File: config.mk
export PLATFORM = ihp-sg13g2
export DESIGN_NAME = sram_arbiter
export DESIGN_NICKNAME = d
export VERILOG_FILES = /design/src/rtl/sram_arbiter.sv
export SDC_FILE = /design/constraint.sdc
export NUM_CORES = 1
export LEC_CHECK = 0
export BUFFER_PORTS_ARGS = -buffer_cell sg13g2_buf_2
export CAP_MARGIN = 20
export CORE_ASPECT_RATIO = 0.75
export CORE_MARGIN = 25
export CORE_UTILIZATION = 60
export CTS_CLUSTER_DIAMETER = 200
export DETAILED_ROUTE_END_ITERATION = 8
export MAX_ROUTING_LAYER = Metal4
export PLACE_DENSITY = 0.88
export SYNTH_ARGS = -nofsm -noshare
export SYNTH_HDL_FRONTEND = slang
export SYNTH_SLANG_ARGS = --single-unit
File: constraint.sdc
create_clock -name clk -period 1.7 [get_ports clk]
set_input_delay 0.17 -clock clk [delete_from_list [all_inputs] [get_ports clk]]
set_output_delay 0.17 -clock clk [all_outputs]
set_load 0.01 [all_outputs]
File: src/rtl/sram_arbiter.sv
// sram_arbiter: shares the single SRAM controller port between display reads,
// game-logic writes and a full-screen clear engine.
//
// Ports:
//   clk, rst_n                    clock, synchronous active-low reset
//   disp_req/x/y -> disp_ack      display read request; ack pulses when captured
//   disp_valid, disp_data         read data return (1-cycle valid pulse)
//   gl_req/x/y/data -> gl_ack     game-logic pixel write request
//   clr_start, clr_color          start a clear of WIDTH x HEIGHT cells
//   clr_busy, clr_done            clear in progress / finished pulse
//   mem_read, mem_write           strobes to the SRAM controller
//   mem_addr_x/y, mem_wdata       cell address and write data to the controller
//   sram_rdata                    SRAM data bus (pixel in bits [5:0])
//
// Priority in IDLE is display > game write > clear. Every access passes back
// through IDLE for one cycle, which gives the bus its turnaround cycle.
module sram_arbiter #(
  parameter int unsigned WIDTH       = 400,
  parameter int unsigned HEIGHT      = 300,
  parameter int unsigned READ_CYCLES = 2
) (
  input  logic        clk,
  input  logic        rst_n,
  input  logic        disp_req,
  input  logic [8:0]  disp_x,
  input  logic [8:0]  disp_y,
  output logic        disp_ack,
  output logic        disp_valid,
  output logic [5:0]  disp_data,
  input  logic        gl_req,
  input  logic [8:0]  gl_x,
  input  logic [8:0]  gl_y,
  input  logic [5:0]  gl_data,
  output logic        gl_ack,
  input  logic        clr_start,
  input  logic [5:0]  clr_color,
  output logic        clr_busy,
  output logic        clr_done,
  output logic        mem_read,
  output logic        mem_write,
  output logic [8:0]  mem_addr_x,
  output logic [8:0]  mem_addr_y,
  output logic [15:0] mem_wdata,
  input  logic [15:0] sram_rdata
);

  localparam logic [9:0] WLim   = 10'(WIDTH);
  localparam logic [9:0] HLim   = 10'(HEIGHT);
  localparam logic [8:0] XLast  = 9'(WIDTH - 1);
  localparam logic [8:0] YLast  = 9'(HEIGHT - 1);
  localparam logic [7:0] RdLast = 8'(READ_CYCLES - 1);

  typedef enum logic [2:0] {StIdle, StRd, StWrSetup, StWrPulse, StWrHold} state_e;

  state_e      state_q;
  logic [7:0]  rd_cnt_q;
  logic        rd_skip_q;   // out-of-range read: no strobe, return zero
  logic        acc_clr_q;   // current write belongs to the clear engine
  logic [8:0]  clr_x_q;
  logic [8:0]  clr_y_q;
  logic [5:0]  clr_color_q;

  logic disp_oor;
  logic gl_oor;
  logic clr_last;
  logic unused_rdata;

  always_comb begin
    disp_oor = ({1'b0, disp_x} >= WLim) || ({1'b0, disp_y} >= HLim);
    gl_oor   = ({1'b0, gl_x} >= WLim) || ({1'b0, gl_y} >= HLim);
    clr_last = (clr_x_q == XLast) && (clr_y_q == YLast);
  end

  assign unused_rdata = ^sram_rdata[15:6];

  always_ff @(posedge clk) begin
    if (!rst_n) begin
      state_q     <= StIdle;
      rd_cnt_q    <= '0;
      rd_skip_q   <= 1'b0;
      acc_clr_q   <= 1'b0;
      clr_x_q     <= '0;
      clr_y_q     <= '0;
      clr_color_q <= '0;
      disp_ack    <= 1'b0;
      disp_valid  <= 1'b0;
      disp_data   <= '0;
      gl_ack      <= 1'b0;
      clr_busy    <= 1'b0;
      clr_done    <= 1'b0;
      mem_read    <= 1'b0;
      mem_write   <= 1'b0;
      mem_addr_x  <= '0;
      mem_addr_y  <= '0;
      mem_wdata   <= '0;
    end else begin
      disp_ack   <= 1'b0;
      gl_ack     <= 1'b0;
      disp_valid <= 1'b0;
      clr_done   <= 1'b0;

      if (clr_start && !clr_busy) begin
        clr_busy    <= 1'b1;
        clr_color_q <= clr_color;
        clr_x_q     <= '0;
        clr_y_q     <= '0;
      end

      unique case (state_q)
        StIdle: begin
          if (disp_req) begin
            mem_addr_x <= disp_x;
            mem_addr_y <= disp_y;
            disp_ack   <= 1'b1;
            rd_cnt_q   <= '0;
            rd_skip_q  <= disp_oor;
            mem_read   <= !disp_oor;
            state_q    <= StRd;
          end else if (gl_req) begin
            mem_addr_x <= gl_x;
            mem_addr_y <= gl_y;
            mem_wdata  <= {10'b0, gl_data};
            gl_ack     <= 1'b1;
            acc_clr_q  <= 1'b0;
            // Out-of-range writes are acked but skip straight to the hold slot.
            state_q    <= gl_oor ? StWrHold : StWrSetup;
          end else if (clr_busy) begin
            mem_addr_x <= clr_x_q;
            mem_addr_y <= clr_y_q;
            mem_wdata  <= {10'b0, clr_color_q};
            acc_clr_q  <= 1'b1;
            state_q    <= StWrSetup;
          end
        end
        StRd: begin
          if (rd_skip_q || (rd_cnt_q == RdLast)) begin
            mem_read   <= 1'b0;
            disp_valid <= 1'b1;
            disp_data  <= rd_skip_q ? 6'd0 : sram_rdata[5:0];
            rd_skip_q  <= 1'b0;
            state_q    <= StIdle;
          end else begin
            rd_cnt_q <= rd_cnt_q + 8'd1;
          end
        end
        StWrSetup: begin
          mem_write <= 1'b1;
          state_q   <= StWrPulse;
        end
        StWrPulse: begin
          mem_write <= 1'b0;
          state_q   <= StWrHold;
        end
        StWrHold: begin
          state_q <= StIdle;
          if (acc_clr_q) begin
            acc_clr_q <= 1'b0;
            // Counters advance on completion, so busy drops before the next IDLE.
            if (clr_last) begin
              clr_busy <= 1'b0;
              clr_done <= 1'b1;
            end else if (clr_x_q == XLast) begin
              clr_x_q <= '0;
              clr_y_q <= clr_y_q + 9'd1;
            end else begin
              clr_x_q <= clr_x_q + 9'd1;
            end
          end
        end
        default: state_q <= StIdle;
      endcase
    end
  end

endmodule

File: ihp-sg13g2_excerpts/config.mk
# Some lines of ihp-sg13g2/config.mk
# The design's config.mk overrides what is set with ?=.
export DONT_USE_CELLS += \
sg13g2_lgcp_1 \
sg13g2_sighold \
sg13g2_slgcp_1 \
sg13g2_dfrbp_2
export CORE_MARGIN ?= 17.5
export PLACE_DENSITY ?= 0.65
export MIN_ROUTING_LAYER    ?= Metal2
export MAX_ROUTING_LAYER    ?= Metal5
File: ihp-sg13g2_excerpts/tech.lef
# Some lines of ihp-sg13g2/lef/sg13g2_tech.lef
LAYER Metal1
  TYPE ROUTING ;
  DIRECTION HORIZONTAL ;
  PITCH 0.42 ;
  WIDTH 0.16 ;
END Metal1
LAYER Metal2
  TYPE ROUTING ;
  DIRECTION VERTICAL ;
  PITCH 0.48 ;
  WIDTH 0.20 ;
END Metal2
LAYER Metal3
  TYPE ROUTING ;
  DIRECTION HORIZONTAL ;
  PITCH 0.42 ;
  WIDTH 0.20 ;
END Metal3
LAYER Metal4
  TYPE ROUTING ;
  DIRECTION VERTICAL ;
  PITCH 0.48 ;
  WIDTH 0.20 ;
END Metal4
LAYER Metal5
  TYPE ROUTING ;
  DIRECTION HORIZONTAL ;
  PITCH 0.42 ;
  WIDTH 0.20 ;
END Metal5
# Some lines of ihp-sg13g2/lef/sg13g2_stdcell.lef
SITE CoreSite
  CLASS CORE ;
  SIZE 0.48 BY 3.78 ;
END CoreSite
File: ihp-sg13g2_excerpts/setRC.tcl
# Some lines of ihp-sg13g2/setRC.tcl
# kohm/um and pF/um, for estimates until the routed wires are extracted.
set_layer_rc -layer Metal2 -resistance 2.53519E-03 -capacitance 1.69121E-04
set_layer_rc -layer Metal3 -resistance 1.54329E-03 -capacitance 1.82832E-04
set_layer_rc -layer Metal4 -resistance 6.31424E-04 -capacitance 1.66454E-04
set_layer_rc -layer Metal5 -resistance 6.84051E-04 -capacitance 8.57431E-05
set_wire_rc -signal -resistance 2.07259E-03 -capacitance 1.73072E-04
set_wire_rc -clock -resistance 2.48603E-03 -capacitance 1.44812E-04
File: ihp-sg13g2_excerpts/cells.lib
/* An excerpt, not the whole library; the values are those that the flow read. It holds, for a
   selection of cell families, the type with the most instances after synthesis of the first run. It
   also covers part of the worst setup path after layout of the first run. Some of that path's arcs
   have their delay table, with only the index points near the path's slews and loads. Where several
   tables fit an arc's edges, the slowest sets its delay; tables that set no delay on this path are
   left out. Everything else is left out. */
/* ihp-sg13g2/lib/sg13g2_stdcell_typ_1p20V_25C.lib */
library (sg13g2_stdcell_typ_1p20V_25C) {
  delay_model : table_lookup;
  capacitive_load_unit (1,pf);
  leakage_power_unit : "1pW";
  time_unit : "1ns";
  voltage_unit : "1V";
  nom_temperature : 25;
  nom_voltage : 1.2;
  operating_conditions (sg13g2_stdcell_typ_1p20V_25C) {
    process : 1;
    temperature : 25;
    voltage : 1.2;
  }
  lu_table_template (TIMING_DELAY_7x7ds1) {
    variable_1 : input_net_transition;
    variable_2 : total_output_net_capacitance;
  }
  cell (sg13g2_a21oi_1) {
    area : 9.072;
    cell_leakage_power : 114.477;
    pin (Y) {
      direction : "output";
      function : "!((A1*A2)+B1)";
      max_capacitance : 0.3;
    }
    pin (A1) {
      direction : "input";
      capacitance : 0.00301392;
    }
    pin (A2) {
      direction : "input";
      capacitance : 0.00304949;
    }
    pin (B1) {
      direction : "input";
      capacitance : 0.00287829;
    }
  }
  cell (sg13g2_buf_1) {
    area : 7.2576;
    cell_leakage_power : 110.317;
    pin (X) {
      direction : "output";
      function : "A";
      max_capacitance : 0.3;
      timing () {
        related_pin : "A";
        timing_sense : positive_unate;
        timing_type : combinational;
        cell_rise (TIMING_DELAY_7x7ds1) {
          index_1 ("0.0186, 0.0966, 0.174");
          index_2 ("0.001, 0.0234");
          values ( \
            "0.0497009, 0.115315", \
            "0.0829743, 0.149228", \
            "0.103788, 0.170779" \
          );
        }
      }
    }
    pin (A) {
      direction : "input";
      capacitance : 0.00226339;
    }
  }
  cell (sg13g2_dfrbpq_1) {
    area : 48.9888;
    cell_leakage_power : 510.516;
    pin (Q) {
      direction : "output";
      function : "IQ";
      max_capacitance : 0.3;
      timing () {
        related_pin : "CLK";
        timing_sense : non_unate;
        timing_type : rising_edge;
        cell_rise (TIMING_DELAY_7x7ds1) {
          index_1 ("0.0186, 0.0966");
          index_2 ("0.001, 0.0234");
          values ( \
            "0.156312, 0.221556", \
            "0.193883, 0.259702" \
          );
        }
      }
    }
    pin (CLK) {
      direction : "input";
      capacitance : 0.00276968;
    }
    pin (D) {
      direction : "input";
      capacitance : 0.00141962;
    }
    pin (RESET_B) {
      direction : "input";
      capacitance : 0.00508666;
    }
    ff (IQ,IQN) {
      clear : "RESET_B'";
      clocked_on : "CLK";
      next_state : "D";
    }
  }
  cell (sg13g2_nand2_1) {
    area : 7.2576;
    cell_leakage_power : 81.2456;
    pin (Y) {
      direction : "output";
      function : "!(A*B)";
      max_capacitance : 0.3;
    }
    pin (A) {
      direction : "input";
      capacitance : 0.00288593;
    }
    pin (B) {
      direction : "input";
      capacitance : 0.00297812;
    }
  }
  cell (sg13g2_nand3b_1) {
    area : 12.7008;
    pin (Y) {
      direction : "output";
      function : "!(!A_N*B*C)";
      max_capacitance : 0.3;
      timing () {
        related_pin : "B";
        timing_sense : negative_unate;
        timing_type : combinational;
        cell_fall (TIMING_DELAY_7x7ds1) {
          index_1 ("0.0966, 0.174, 0.3294");
          index_2 ("0.039, 0.0648");
          values ( \
            "0.319727, 0.47418", \
            "0.352557, 0.507577", \
            "0.413477, 0.572987" \
          );
        }
      }
    }
    pin (A_N) {
      direction : "input";
      capacitance : 0.00222256;
    }
    pin (B) {
      direction : "input";
      capacitance : 0.00297309;
    }
    pin (C) {
      direction : "input";
      capacitance : 0.00298984;
    }
  }
  cell (sg13g2_o21ai_1) {
    area : 9.072;
    cell_leakage_power : 126.64;
    pin (Y) {
      direction : "output";
      function : "!((A1+A2)*B1)";
      max_capacitance : 0.3;
      timing () {
        related_pin : "B1";
        timing_sense : negative_unate;
        timing_type : combinational;
        when : "(!A1 * A2)";
        cell_rise (TIMING_DELAY_7x7ds1) {
          index_1 ("0.0186, 0.0966");
          index_2 ("0.001, 0.0234");
          values ( \
            "0.0262113, 0.103863", \
            "0.049992, 0.147256" \
          );
        }
      }
    }
    pin (A1) {
      direction : "input";
      capacitance : 0.00337155;
    }
    pin (A2) {
      direction : "input";
      capacitance : 0.0033406;
    }
    pin (B1) {
      direction : "input";
      capacitance : 0.00320963;
    }
  }
  cell (sg13g2_or3_1) {
    area : 12.7008;
    pin (X) {
      direction : "output";
      function : "(A+B+C)";
      max_capacitance : 0.3;
      timing () {
        related_pin : "C";
        timing_sense : positive_unate;
        timing_type : combinational;
        cell_fall (TIMING_DELAY_7x7ds1) {
          index_1 ("0.0966, 0.174, 0.3294");
          index_2 ("0.001, 0.0234, 0.039");
          values ( \
            "0.141305, 0.216676, 0.254781", \
            "0.164365, 0.241043, 0.27962", \
            "0.199386, 0.278259, 0.316905" \
          );
        }
      }
    }
    pin (A) {
      direction : "input";
      capacitance : 0.00259423;
    }
    pin (B) {
      direction : "input";
      capacitance : 0.00252763;
    }
    pin (C) {
      direction : "input";
      capacitance : 0.00240308;
    }
  }
}
# The excerpt's cells in the synthesized netlist of the first run
# synth_cell_usage
lib_cell	n	area_um2
a21oi_1	99	898.1
dfrbpq_1	74	3625.2
nand2_1	72	522.5
o21ai_1	46	417.3
buf_1	39	283.0
or3_1	10	127.0
nand3b_1	4	50.8
other types (30)	228	2289.6
all cells	572	8213.6

# Slew, load and delay along the final worst setup path of the first run
# With extracted wires. A load is pins plus wire; the timer also models wire resistance, so a delay can differ from the table's value at that load.
# layout_launch
path_type	register to register
launch_clock_arrival_ns	0.3298
# layout_path_arcs
lib_cell	pins	edge_in_out	wire_delay_in_ns	in_slew_ns	output_load_pF	cell_delay_ns
dfrbpq_1	CLK->Q	rise->rise	0.0000	0.0320	0.0196	0.2169
buf_1	A->X	rise->rise	0.0002	0.0870	0.0230	0.1438
nand3b_1	B->Y	rise->fall	0.0003	0.1007	0.0427	0.3428
or3_1	B->X	fall->fall	0.0006	0.3671	0.0077	0.2386
buf_1	A->X	fall->fall	0.0000	0.0530	0.0376	0.1546
or3_1	C->X	fall->fall	0.0003	0.1217	0.0064	0.1669
o21ai_1	B1->Y	fall->rise	0.0001	0.0439	0.0047	0.0477
# layout_path_end
t_arrival_ns	1.6428
required_time_ns	1.8973
path_slack_ns	0.2546

==> metrics.txt, run 1 <==
# TYPE chip_impl_metric gauge
chip_impl_metric{name="die_width",unit="um"} 185.1
chip_impl_metric{name="area_delta_synth_final",unit="%"} 20.81
chip_impl_info{name="grt_setup_unrepaired",value="false"} 1
chip_impl_metric{name="drt-vias-per-instance",unit=""} 5.819
chip_impl_metric{name="grt_start_max_net_pins",unit=""} 17
chip_impl_metric{name="metal3RoutedLength",unit="um"} 8178
chip_impl_metric{name="max_slew.worst_pin.slew",unit="ps"} 392.0
chip_impl_metric{name="proportion_of_netlist_area_held_by_the_largest_area_contributor",unit=""} 0.4414
chip_impl_metric{name="power.share.switching",unit=""} 0.1929
chip_impl_metric{name="vias",unit=""} 4434
chip_impl_info{name="synth_top_flop_cell",value="dfrbpq_1"} 1
chip_impl_info{name="synthTopCellsByCount",value="a21oi_1 (99), dfrbpq_1 (74), nand2_1 (72), o21ai_1 (46), buf_1 (39)"} 1
chip_impl_metric{name="period_minus_slack",unit="ps"} 1445
chip_impl_metric{name="clockBufferDepth",unit=""} 2
chip_impl_metric{name="overflow",unit=""} 0
chip_impl_metric{name="synth-compound-area-share",unit=""} 0.1787
chip_impl_info{name="timing.setup.critical_path_class",value="reg -> reg"} 1
chip_impl_metric{name="worstPathRequired",unit="ps"} 1900
chip_impl_metric{name="die_height",unit="um"} 151.3
chip_impl_metric{name="yosys-mux-area-fraction",unit=""} 0.002209
chip_impl_metric{name="finalMaxSlewViolations",unit=""} 0
chip_impl_info{name="tritoncts",value="done"} 1
chip_impl_metric{name="post_synth.cell_area_avg",unit="um2"} 14.36
chip_impl_metric{name="cts-htree-levels",unit=""} 4
chip_impl_metric{name="cp_data_arrival_time",unit="ps"} 1640
chip_impl_metric{name="synthesis.area",unit="um2"} 8214
chip_impl_metric{name="core_area",unit="um2"} 13210
chip_impl_metric{name="worst_slew_margin_rel",unit=""} 0.8437
chip_impl_metric{name="clock_power_share",unit=""} 0.282
chip_impl_metric{name="final_cell_count_no_fill",unit=""} 762
chip_impl_metric{name="cap_violations",unit=""} 0
chip_impl_metric{name="cts_made_buffers",unit=""} 17
chip_impl_metric{name="routedLengthmetal2",unit="um"} 9279
chip_impl_metric{name="power.density_cell_area",unit="nW/um2"} 425.5
chip_impl_info{name="outcome",value="finished with violations"} 1
chip_impl_metric{name="timing.final.crit_share",unit=""} 0.8503
chip_impl_metric{name="buffer_ports.inserted",unit=""} 95
chip_impl_metric{name="multi_input_comb_area",unit="um2"} 3885
chip_impl_metric{name="syn_inst",unit=""} 572
chip_impl_metric{name="grt_pass1_vias",unit=""} 4374
chip_impl_metric{name="final_report_hold_violation_count",unit=""} 0
chip_impl_metric{name="nets",unit=""} 827
chip_impl_info{name="worst_setup_path_start_kind",value="register"} 1
chip_impl_metric{name="final_antenna_net_count",unit=""} 0
chip_impl_metric{name="detailedRoute.firstIterationViolations",unit=""} 362
chip_impl_metric{name="max_stage_delay",unit="ps"} 340
chip_impl_metric{name="routed_wire_length_per_instance",unit="um"} 24.18
chip_impl_metric{name="antenna_violations_before_repair",unit=""} 0
chip_impl_metric{name="p_seq_frac",unit=""} 0.594
chip_impl_info{name="synth_area_leaders",value="dfrbpq_1 (44%), a21oi_1 (11%), nand2_1 (6.4%)"} 1
chip_impl_metric{name="seqCellArea",unit="um2"} 3625
chip_impl_metric{name="drv_fanout",unit=""} 1
chip_impl_info{name="most_instantiated_library_cell_after_synthesis",value="a21oi_1"} 1
chip_impl_metric{name="yosysUniqueCellTypes",unit=""} 37
chip_impl_metric{name="power.ir.vdd_worst",unit="V"} 0.005411
chip_impl_metric{name="cellInternalPower",unit="mW"} 3.408
chip_impl_info{name="hold_wc_path_type",value="in -> reg"} 1
chip_impl_metric{name="drt_first_pass_iters",unit=""} 5
chip_impl_metric{name="drt_drc_violations_left",unit=""} 0
chip_impl_metric{name="fp.dieArea",unit="um2"} 28010
chip_impl_info{name="ctsRootBufferMaster",value="buf_4"} 1
chip_impl_metric{name="post_cts.repair.setup_buffers",unit=""} 0
chip_impl_metric{name="worstPathMaxFanout",unit=""} 8
chip_impl_info{name="synth_top_cell_by_area",value="dfrbpq_1"} 1
chip_impl_metric{name="achievable-frequency",unit="MHz"} 691.8
chip_impl_metric{name="netSwitchingPower",unit="mW"} 0.8145
chip_impl_metric{name="detailedPlacementHpwl",unit="um"} 15010
chip_impl_metric{name="ys_seq_area_frac",unit=""} 0.4414
chip_impl_info{name="violations_in_the_final_reports",value="fanout limit"} 1
chip_impl_info{name="worst_path_max_delay_cell",value="nand3b_1"} 1
chip_impl_info{name="critical_path.cell_chain",value="buf_1, nand3b_1, or3_1, buf_1, or3_1, o21ai_1"} 1
chip_impl_metric{name="cts_num_sinks",unit=""} 74
chip_impl_info{name="endpoint_kind",value="register"} 1
chip_impl_metric{name="setup-violations-final",unit=""} 0
chip_impl_info{name="largest_family_of_logic_cells_by_synthesized_area",value="simple AND/OR/NAND/NOR gates"} 1
chip_impl_metric{name="pwr-share-comb",unit=""} 0.124
chip_impl_metric{name="place.detailed.instances",unit=""} 734
chip_impl_metric{name="metal4_length",unit="um"} 965
chip_impl_metric{name="num-fill-cells",unit=""} 586
chip_impl_metric{name="leakage_power_figure",unit="nW"} 262.0
chip_impl_metric{name="synth-warning-count",unit=""} 1
chip_impl_metric{name="placement_rows",unit=""} 26
chip_impl_metric{name="initial_core_utilization",unit=""} 0.6218
chip_impl_metric{name="synth-xor-area-share",unit=""} 0.001767
chip_impl_metric{name="layout-drive-gt1-share",unit=""} 0.1706
chip_impl_metric{name="clk_pin_slew_worst_paths",unit="ps"} 30
chip_impl_metric{name="design.portCount",unit=""} 116
chip_impl_metric{name="ys_ff_latch",unit=""} 74
chip_impl_metric{name="well_tap_count",unit=""} 0
chip_impl_metric{name="setup_total_negative_slack",unit="ps"} 0
chip_impl_metric{name="antenna_cells",unit=""} 0
chip_impl_metric{name="totalWireLength",unit="um"} 18420
chip_impl_metric{name="global_placement_routability_congestion",unit=""} 0.6926
chip_impl_metric{name="yosys.area_share.simple",unit=""} 0.2903
chip_impl_metric{name="worstSkewPairLatency",unit="ps"} 330
chip_impl_metric{name="global_route_wire_length_before_repair",unit="um"} 28560
chip_impl_metric{name="grt_util_all_layers",unit=""} 0.1220
chip_impl_metric{name="worst_clock_skew",unit="ps"} 3.168
-- worst max-delay path: cells and delay by family (launching register included) --
kind                   cells  cell delay [ps]
and+or+nand+nor            3              750
buffers and inverters      2              290
DFF                        1              220
AOI/OAI and AO/OA          1               50
-- sequential cells by signal, summed over array words and instances, names as in the netlist, 3 cells and up --
register and flops:
clr_x_q 9, clr_y_q 9, mem_addr_x 9, mem_addr_y 9
rd_cnt_q 8, clr_color_q 6, disp_data 6, mem_wdata 6
state_q 3
-- per-stage QoR --
stage / worst slack, ps / hold WS, ps / power [mW] / utilization / cell area (um2)
detailed placement: 294.2 / 292.6 / 3.039 / 0.7129 / 9417
global route: 166.0 / 4.713 / 4.380 / 0.7512 / 9923
finish: 254.6 / 22.17 / 4.222 / 0.7512 / 9923
floorplan: 610.1 / 274.3 / 2.881 / - / 8809
CTS: 278.9 / 1.579 / 4.225 / 0.7463 / 9858
global placement: 338.6 / 284.2 / 3.018 / 0.7129 / 9417
-- final timing paths --
kind,slack (ps),start,cells after the start,end
max,250,state_q[0]$_SDFFE_PN0P_,6,rd_cnt_q[1]$_SDFFE_PN0P_
min reg2reg,300,disp_data[0]$_SDFFE_PN0P_,2,disp_data[0]$_SDFFE_PN0P_
min,20,clr_color[0],3,clr_color_q[0]$_SDFFE_PN0P_
max reg2reg,250,state_q[0]$_SDFFE_PN0P_,6,rd_cnt_q[1]$_SDFFE_PN0P_
-- placed cells by master (no fill, tap or decap) --
cell type,Yosys,routed
nand3b_1,4,4
nor4_1,4,4
nor3_2,5,5
tielo,1,10
and4_1,2,2
nor2_1,32,32
and2_1,29,29
nor2_2,3,3
dfrbpq_1,74,74
dlygate4sd3_1,0,5
nor2b_1,6,6
a21oi_1,99,99
buf_1,39,44
xor2_1,1,1
and3_2,1,1
or2_1,5,5
and3_1,5,5
a22oi_1,5,5
nand2b_1,28,28
or4_1,2,2
a21oi_2,1,1
nor4_2,6,6
a221oi_1,3,3
nand3_1,12,12
buf_8,6,16
mux2_1,1,1
nand4_1,12,12
nor3_1,19,19
inv_1,20,26
buf_2,10,95
a21o_1,2,2
a21o_2,1,1
tiehi,1,74
inv_2,1,1
o21ai_1,46,46
buf_4,4,1
or3_1,10,10
nand2_1,72,72
-- kinds of logic (layout without fill, tap and decap cells) --
kind of cell	after synthesis	count (layout)
other cells	2	84
xor+xnor	1	1
simple gates	257	257
buf+inv	80	188
mux	1	1
flops	74	74
compound gates	157	157
-- power by group through the flow --
stage	clock (mW)	sequential, mW	combinational [mW]
after floorplan	0	2.53	0.349
after global placement	0	2.53	0.488
after detailed placement	0	2.53	0.505
after CTS	1.21	2.51	0.507
after global routing	1.28	2.52	0.580
final	1.19	2.51	0.522
-- layer usage --
metal   GRT usage  vias up  part of all wire
Metal2     0.2126     1952              0.50
Metal5          -        -                 0
Metal1          -     2290                 -
Metal4   0.005003        0             0.052
Metal3     0.1429      192              0.44
-- layout make-up --
type,instances,share of cell area
multi-input combinational,416,0.3915
clock inverter,6,0.003291
inverter,21,0.01170
timing repair buffer,144,0.1273
sequential,74,0.3653
clock buffer,17,0.03950
tie,84,0.06144
-- repair_timing --
action | CTS | global route
endpoints found under the hold margin | 1 | 4
hold buffers | 1 | 4
resized for setup | 0 | 0
(Power assumes the default switching activity.)
==> run 2: changes to the inputs <==
--- a/config.mk
+++ b/config.mk
@@ -9,11 +9,11 @@
 export CAP_MARGIN = 20
 export CORE_ASPECT_RATIO = 0.75
 export CORE_MARGIN = 25
-export CORE_UTILIZATION = 60
+export CORE_UTILIZATION = 50
 export CTS_CLUSTER_DIAMETER = 200
 export DETAILED_ROUTE_END_ITERATION = 8
 export MAX_ROUTING_LAYER = Metal4
-export PLACE_DENSITY = 0.88
+export PLACE_DENSITY = 0.78
 export SYNTH_ARGS = -nofsm -noshare
 export SYNTH_HDL_FRONTEND = slang
 export SYNTH_SLANG_ARGS = --single-unit
==> constraint.sdc (replaced) <==
create_clock -name clk -period 1.2 [get_ports clk]
set_input_delay 0.12 -clock clk [delete_from_list [all_inputs] [get_ports clk]]
set_output_delay 0.12 -clock clk [all_outputs]
set_load 0.01 [all_outputs]
==> run 2 against run 1 <==
- the run still ends with fanout limit unresolved
- register-to-register slack lost 230 ps
- largest cell class unchanged
- sequential power grew 42%
- global-route usage shrank 0.18 points
- die area grew 14%
- clock power grew 140%
==> metrics.txt, run 2 (synthesized netlist as in run 1, its figures left out) <==
# TYPE chip_impl_metric gauge
chip_impl_info{name="outcome",value="finished with violations"} 1
chip_impl_info{name="violations_in_the_final_reports",value="fanout limit"} 1
chip_impl_metric{name="well_tap_count",unit=""} 0
chip_impl_metric{name="multi_input_comb_area",unit="um2"} 3979
chip_impl_metric{name="worstPathRequired",unit="ps"} 1370
chip_impl_info{name="layout_commonest_cell",value="buf_2"} 1
chip_impl_metric{name="die_width",unit="um"} 198
chip_impl_metric{name="area_delta_synth_final",unit="%"} 35.14
chip_impl_metric{name="cap_violations",unit=""} 0
chip_impl_metric{name="worstPathMaxFanout",unit=""} 5
chip_impl_metric{name="num-fill-cells",unit=""} 758
chip_impl_metric{name="p_seq_frac",unit=""} 0.488
chip_impl_metric{name="achievable-frequency",unit="MHz"} 854.2
chip_impl_metric{name="final_worst_setup_slack",unit="ps"} 29.33
chip_impl_metric{name="cp_data_arrival_time",unit="ps"} 1340
chip_impl_metric{name="pwr-share-comb",unit=""} 0.121
chip_impl_info{name="timing.critical_path.from",value="clr_y_q[3]$_SDFF_PN0_"} 1
chip_impl_metric{name="netSwitchingPower",unit="mW"} 1.388
chip_impl_metric{name="cts-htree-levels",unit=""} 4
chip_impl_metric{name="final_report_hold_violation_count",unit=""} 0
chip_impl_metric{name="die_height",unit="um"} 161
chip_impl_metric{name="grt_start_max_net_pins",unit=""} 17
chip_impl_metric{name="antenna_cells",unit=""} 0
chip_impl_metric{name="setup-violations-final",unit=""} 0
chip_impl_metric{name="cts_num_sinks",unit=""} 74
chip_impl_metric{name="vias",unit=""} 4854
chip_impl_metric{name="power.share.switching",unit=""} 0.1899
chip_impl_metric{name="drt-vias-per-instance",unit=""} 5.820
chip_impl_metric{name="placement_rows",unit=""} 28
chip_impl_metric{name="routed_wire_length_per_instance",unit="um"} 24.74
chip_impl_metric{name="period_minus_slack",unit="ps"} 1171
chip_impl_metric{name="drt_drc_violations_left",unit=""} 0
chip_impl_metric{name="regToRegSetupSlack",unit="ps"} 30
chip_impl_metric{name="fp.dieArea",unit="um2"} 31880
chip_impl_metric{name="buffer_ports.inserted",unit=""} 95
chip_impl_metric{name="drt_first_pass_iters",unit=""} 4
chip_impl_info{name="endpoint_kind",value="register"} 1
chip_impl_metric{name="grt_pass1_vias",unit=""} 4818
chip_impl_metric{name="seqCellArea",unit="um2"} 3636
chip_impl_info{name="r2r_end",value="clr_x_q[8]$_SDFF_PN0_"} 1
chip_impl_metric{name="clk_pin_slew_worst_paths",unit="ps"} 30
chip_impl_metric{name="initial_core_utilization",unit=""} 0.5266
chip_impl_metric{name="detailedPlacementHpwl",unit="um"} 16160
chip_impl_metric{name="drv_fanout",unit=""} 1
chip_impl_info{name="worst_setup_path_start_kind",value="register"} 1
chip_impl_metric{name="finalMaxSlewViolations",unit=""} 0
chip_impl_info{name="tritoncts",value="done"} 1
chip_impl_metric{name="clockBufferDepth",unit=""} 2
chip_impl_info{name="grt_setup_unrepaired",value="true"} 1
chip_impl_info{name="hold_wc_path_type",value="in -> reg"} 1
chip_impl_metric{name="cts_made_buffers",unit=""} 17
chip_impl_metric{name="layout-drive-gt1-share",unit=""} 0.2158
chip_impl_metric{name="max_slew.worst_pin.slew",unit="ps"} 258.4
chip_impl_metric{name="power.ir.vdd_worst",unit="V"} 0.03067
chip_impl_metric{name="cellInternalPower",unit="mW"} 5.921
chip_impl_info{name="cp-endpoint",value="clr_x_q[8]$_SDFF_PN0_"} 1
chip_impl_metric{name="nets",unit=""} 899
chip_impl_metric{name="global_route_wire_length_before_repair",unit="um"} 31690
chip_impl_info{name="timing.setup.critical_path_class",value="reg -> reg"} 1
chip_impl_metric{name="worst_slew_margin_rel",unit=""} 0.8969
chip_impl_metric{name="worstSkewPairLatency",unit="ps"} 300
chip_impl_info{name="ctsRootBufferMaster",value="buf_8"} 1
chip_impl_metric{name="design.portCount",unit=""} 116
chip_impl_metric{name="core_area",unit="um2"} 15600
chip_impl_metric{name="overflow",unit=""} 0
chip_impl_metric{name="dp_worst_setup_slack",unit="ps"} 6.353
chip_impl_metric{name="leakage_power_figure",unit="nW"} 349.4
chip_impl_metric{name="final_antenna_net_count",unit=""} 0
chip_impl_info{name="layout.cells.most_common_list",value="buf_2 (110), a21oi_1 (98), buf_1 (87)"} 1
chip_impl_info{name="reg2reg_from",value="clr_y_q[3]$_SDFF_PN0_"} 1
chip_impl_metric{name="power.density_cell_area",unit="nW/um2"} 658.5
chip_impl_metric{name="worst_clock_skew",unit="ps"} 5.962
chip_impl_metric{name="antenna_violations_before_repair",unit=""} 0
chip_impl_metric{name="clock_power_share",unit=""} 0.391
chip_impl_metric{name="detailedRoute.firstIterationViolations",unit=""} 317
chip_impl_metric{name="totalWireLength",unit="um"} 20630
chip_impl_metric{name="grt_util_all_layers",unit=""} 0.1202
chip_impl_metric{name="timing.final.crit_share",unit=""} 0.9756
chip_impl_metric{name="global_placement_routability_congestion",unit=""} 0.7094
chip_impl_metric{name="fin_worst_hold_slack",unit="ps"} 20.42
chip_impl_metric{name="worstRegToRegCells",unit=""} 6
==> run 2: how the worst min path moves through the flow <==
| stage | from | endpoint | slack [ps] | depth (start not counted) |
|---|---|---|---|---|
| after floorplan | clr_color[0] | clr_color_q[0]$_SDFFE_PN0P_ | 230 | 2 |
| after global placement | disp_data[4]$_SDFFE_PN0P_ | disp_data[4]$_SDFFE_PN0P_ | 280 | 2 |
| after detailed placement | disp_data[5]$_SDFFE_PN0P_ | disp_data[5]$_SDFFE_PN0P_ | 290 | 2 |
| after CTS | sram_rdata[1] | disp_data[1]$_SDFFE_PN0P_ | 0.5 | 3 |
| after global routing | sram_rdata[1] | disp_data[1]$_SDFFE_PN0P_ | 1 | 3 |
| final | sram_rdata[1] | disp_data[1]$_SDFFE_PN0P_ | 20 | 3 |
==> run 2: timing repair <==
action	in CTS	in global routing
gates resized for setup	2	33
setup endpoints to repair	3	43
pin swaps	1	18
hold buffers	8	0
setup buffers	0	17
hold endpoints to repair	8	0
==> run 2: metal layers <==
layer / GRT usage / wire, um / vias to the layer above
Metal1: - / - / 2440
Metal2: 0.2020 / 9886 / 2255
Metal3: 0.1479 / 9823 / 159
Metal4: 0.002908 / 922 / 0
Metal5: - / 0 / -
==> run 2: cell type report <==
type	count	area share
tie cells	84	0.05492
clock buffers	17	0.06751
inverters	21	0.01079
flip-flops and latches	74	0.3276
repair buffers	216	0.1778
multi-input cells	416	0.3585
clock inverters	6	0.002942
==> run 2: worst max-delay path, stage by stage (launching register included) <==
cell and delay, ps:
dfrbpq_2 210, nand3_1 150, or3_1 200, buf_1 80, nor4_2 210, a21oi_1 90
a21oi_2 90
==> run 2: power groups by stage <==
stage               registers (mW)  logic (mW)  clock network (mW)
floorplan                     3.59       0.494                   0
global placement              3.58       0.783                   0
detailed placement            3.59       0.800                   0
CTS                           3.56       0.828                2.89
global route                  3.57       0.974                3.00
finish                        3.56       0.887                2.86
==> run 2: through the flow <==
| step | utilization | cell area [um2] | power [mW] | std cells | TNS [ps] |
|---|---|---|---|---|---|
| global route | 0.7117 | 11100 | 7.551 | 834 | -447.2 |
| finish | 0.7117 | 11100 | 7.309 | 834 | 0 |
| detailed placement | 0.6338 | 9885 | 4.391 | 786 | 0 |
| floorplan | - | 8809 | 4.081 | 654 | 0 |
| CTS | 0.6925 | 10800 | 7.277 | 817 | 0 |
| global placement | 0.6338 | 9885 | 4.367 | 786 | 0 |
==> run 3: changes to the inputs <==
--- a/config.mk
+++ b/config.mk
@@ -5,6 +5,7 @@
 export SDC_FILE = /design/constraint.sdc
 export NUM_CORES = 1
 export LEC_CHECK = 0
+export ABC_CLOCK_PERIOD_IN_PS = 1200
 export BUFFER_PORTS_ARGS = -buffer_cell sg13g2_buf_2
 export CAP_MARGIN = 20
 export CORE_ASPECT_RATIO = 0.75
@@ -14,6 +15,7 @@
 export DETAILED_ROUTE_END_ITERATION = 8
 export MAX_ROUTING_LAYER = Metal4
 export PLACE_DENSITY = 0.78
+export SETUP_SLACK_MARGIN = 0.1
 export SYNTH_ARGS = -nofsm -noshare
 export SYNTH_HDL_FRONTEND = slang
 export SYNTH_SLANG_ARGS = --single-unit
==> run 3 against run 2 <==
- the run ends with fanout limit, setup timing unresolved
- final cell count increased by 2.8%
- global-route usage up 0.21 points
- first-iteration DRC count increased by 7.6%
- wire length up 6.6%
- sequential power hardly changed
- via count is 3.2% higher
- worst setup slack worse by 76 ps
- utilization up 2.5 points
- largest cell class unchanged
- largest power group unchanged
- highest routed layer unchanged
==> metrics.txt, run 3 (synthesized netlist as in run 1, its figures left out) <==
# TYPE chip_impl_metric gauge
chip_impl_info{name="outcome",value="finished with violations"} 1
chip_impl_info{name="violations_in_the_final_reports",value="fanout limit, setup timing"} 1
chip_impl_info{name="layout_commonest_cell",value="buf_2"} 1
chip_impl_metric{name="worstRegToRegCells",unit=""} 7
chip_impl_metric{name="clk_pin_slew_worst_paths",unit="ps"} 30
chip_impl_metric{name="well_tap_count",unit=""} 0
chip_impl_metric{name="achievable-frequency",unit="MHz"} 802.0
chip_impl_info{name="timing.setup.critical_path_class",value="reg -> reg"} 1
chip_impl_metric{name="buffer_ports.inserted",unit=""} 95
chip_impl_metric{name="nets",unit=""} 922
chip_impl_metric{name="layout-drive-gt1-share",unit=""} 0.2672
chip_impl_metric{name="grt_pass1_vias",unit=""} 4871
chip_impl_metric{name="worstPathRequired",unit="ps"} 1370
chip_impl_metric{name="design.portCount",unit=""} 116
chip_impl_metric{name="leakage_power_figure",unit="nW"} 335.9
chip_impl_metric{name="worstPathMaxFanout",unit=""} 3
chip_impl_info{name="hold_wc_path_type",value="in -> reg"} 1
chip_impl_metric{name="placement_rows",unit=""} 28
chip_impl_info{name="layout.cells.most_common_list",value="buf_2 (124), buf_1 (93), a21oi_1 (86)"} 1
chip_impl_info{name="ctsRootBufferMaster",value="buf_8"} 1
chip_impl_info{name="critical_path.cell_chain",value="nand3_1, or3_1, nor4_2, buf_2, buf_1, nor3_2, nor3_2"} 1
chip_impl_metric{name="final_cell_count_no_fill",unit=""} 857
chip_impl_info{name="crit_top_cell",value="nor3_2"} 1
chip_impl_metric{name="cts_num_sinks",unit=""} 74
chip_impl_info{name="reg2reg_from",value="clr_y_q[3]$_SDFF_PN0_"} 1
chip_impl_metric{name="initial_core_utilization",unit=""} 0.5266
chip_impl_metric{name="worst_slew_margin_rel",unit=""} 0.9051
chip_impl_metric{name="drv_fanout",unit=""} 1
chip_impl_metric{name="max_slew.worst_pin.slew",unit="ps"} 238.0
chip_impl_metric{name="fp.dieArea",unit="um2"} 31880
chip_impl_metric{name="post_detailed_placement_cell_area",unit="um2"} 9885
chip_impl_metric{name="cp_data_arrival_time",unit="ps"} 1420
chip_impl_metric{name="antenna_violations_before_repair",unit=""} 0
chip_impl_metric{name="final_worst_setup_slack",unit="ps"} -46.81
chip_impl_metric{name="die_width",unit="um"} 198
chip_impl_metric{name="area_delta_synth_final",unit="%"} 39.94
chip_impl_info{name="worst_setup_path_start_kind",value="register"} 1
chip_impl_metric{name="place.detailed.instances",unit=""} 786
chip_impl_metric{name="period_minus_slack",unit="ps"} 1247
chip_impl_metric{name="drt_drc_violations_left",unit=""} 0
chip_impl_metric{name="detailedRoute.firstIterationViolations",unit=""} 341
chip_impl_metric{name="routed_wire_length_per_instance",unit="um"} 25.65
chip_impl_metric{name="detailedPlacementHpwl",unit="um"} 16160
chip_impl_metric{name="cts-htree-levels",unit=""} 4
chip_impl_metric{name="overflow",unit=""} 0
chip_impl_metric{name="worstSkewPairLatency",unit="ps"} 300
chip_impl_metric{name="timing.final.crit_share",unit=""} 1.039
chip_impl_metric{name="setup-violations-final",unit=""} 9
chip_impl_info{name="endpoint_kind",value="register"} 1
chip_impl_metric{name="final_report_hold_violation_count",unit=""} 0
chip_impl_info{name="worst_path_max_delay_cell",value="nor4_2"} 1
chip_impl_metric{name="post-route-cell-area",unit="um2"} 11490
chip_impl_metric{name="vias",unit=""} 5009
chip_impl_metric{name="antenna_cells",unit=""} 0
chip_impl_info{name="hold_crit_start",value="sram_rdata[5]"} 1
chip_impl_info{name="whs_endpoint",value="disp_data[5]$_SDFFE_PN0P_"} 1
chip_impl_metric{name="drt-vias-per-instance",unit=""} 5.845
chip_impl_info{name="grt_setup_unrepaired",value="true"} 1
chip_impl_info{name="tritoncts",value="done"} 1
chip_impl_metric{name="final_antenna_net_count",unit=""} 0
chip_impl_metric{name="dp_worst_setup_slack",unit="ps"} 6.353
chip_impl_metric{name="clockBufferDepth",unit=""} 2
chip_impl_metric{name="postLayoutCoreUtil",unit=""} 0.7370
chip_impl_metric{name="global_placement_routability_congestion",unit=""} 0.7094
chip_impl_metric{name="die_height",unit="um"} 161
chip_impl_metric{name="global_route_wire_length_before_repair",unit="um"} 32180
chip_impl_metric{name="max_stage_delay",unit="ps"} 230
chip_impl_metric{name="grt_util_all_layers",unit=""} 0.1223
chip_impl_metric{name="power.density_cell_area",unit="nW/um2"} 642.3
chip_impl_metric{name="cap_violations",unit=""} 0
chip_impl_info{name="r2r_end",value="clr_x_q[1]$_SDFF_PN0_"} 1
chip_impl_metric{name="regToRegSetupSlack",unit="ps"} -50
chip_impl_metric{name="worst_clock_skew",unit="ps"} 4.105
chip_impl_metric{name="grt_start_max_net_pins",unit=""} 17
chip_impl_metric{name="drt_first_pass_iters",unit=""} 4
chip_impl_metric{name="core_area",unit="um2"} 15600
chip_impl_metric{name="power.ir.vdd_worst",unit="V"} 0.02161
chip_impl_metric{name="finalMaxSlewViolations",unit=""} 0
chip_impl_metric{name="cts_made_buffers",unit=""} 17
chip_impl_metric{name="totalWireLength",unit="um"} 21990
chip_impl_metric{name="hold_depth",unit=""} 3
run 3: cell types whose count changed in the layout (fill, tap and decap cells not counted), sizes merged:
cell         change
buf             +21
dlygate4sd3      +2
run 3: layout make-up:
type	instances	area [um2]
multi-input cells	416	4130
fillers	711	4102
flip-flops and latches	74	3645
repair buffers	239	2210
clock buffers	17	749.3
tie cells	84	609.6
inverters	21	117.9
clock inverters	6	32.66
run 3: worst max path at each step:
stage	startpoint	to	slack [ps]	cells past startpoint
after floorplan	state_q[0]$_SDFFE_PN0P_	clr_y_q[6]$_SDFF_PN0_	110	8
after global placement	clr_y_q[3]$_SDFF_PN0_	clr_x_q[3]$_SDFF_PN0_	40	6
after detailed placement	clr_y_q[3]$_SDFF_PN0_	clr_x_q[3]$_SDFF_PN0_	6	6
after CTS	clr_y_q[3]$_SDFF_PN0_	clr_x_q[3]$_SDFF_PN0_	40	6
after global routing	clr_x_q[6]$_SDFF_PN0_	clr_x_q[3]$_SDFF_PN0_	-120	7
final	clr_y_q[3]$_SDFF_PN0_	clr_x_q[1]$_SDFF_PN0_	-50	7
run 3: critical path, delay by kind of cell (launching register included):
kind          cells  cell delay, ps
simple gates      5             710
flops             1             200
buf+inv           2             230
run 3: power breakdown:
part           internal [mW]  switching (mW)  total, mW
logic                  0.445           0.510      0.955
clock network           2.01           0.848       2.86
registers               3.51          0.0612       3.57
total                   5.96            1.42       7.38
run 3: per-layer routing:
layer / share of wire / routed length, um / vias up / GRT usage
Metal4: 0.055 / 1208 / 0 / 0.004016
Metal1: - / - / 2487 / -
Metal2: 0.48 / 10550 / 2317 / 0.2052
Metal3: 0.47 / 10230 / 205 / 0.1498
Metal5: 0 / 0 / - / -
run 3: what timing repair did:
item | CTS | global route
hold buffers | 8 | 2
pin swaps | 20 | 49
setup buffers | 10 | 28
endpoints found under the hold margin | 8 | 2
resized for setup | 25 | 58
setup endpoints to repair | 45 | 56
run 3: through the flow:
| stage | hold WS (ps) | power, mW | TNS (ps) |
|---|---|---|---|
| after floorplan | 225.8 | 4.081 | 0 |
| after global placement | 284.9 | 4.367 | 0 |
| after detailed placement | 287.9 | 4.391 | 0 |
| after CTS | 0.5330 | 7.304 | 0 |
| after global routing | 15.94 | 7.626 | -847.0 |
| final | 28.79 | 7.383 | -189.8 |
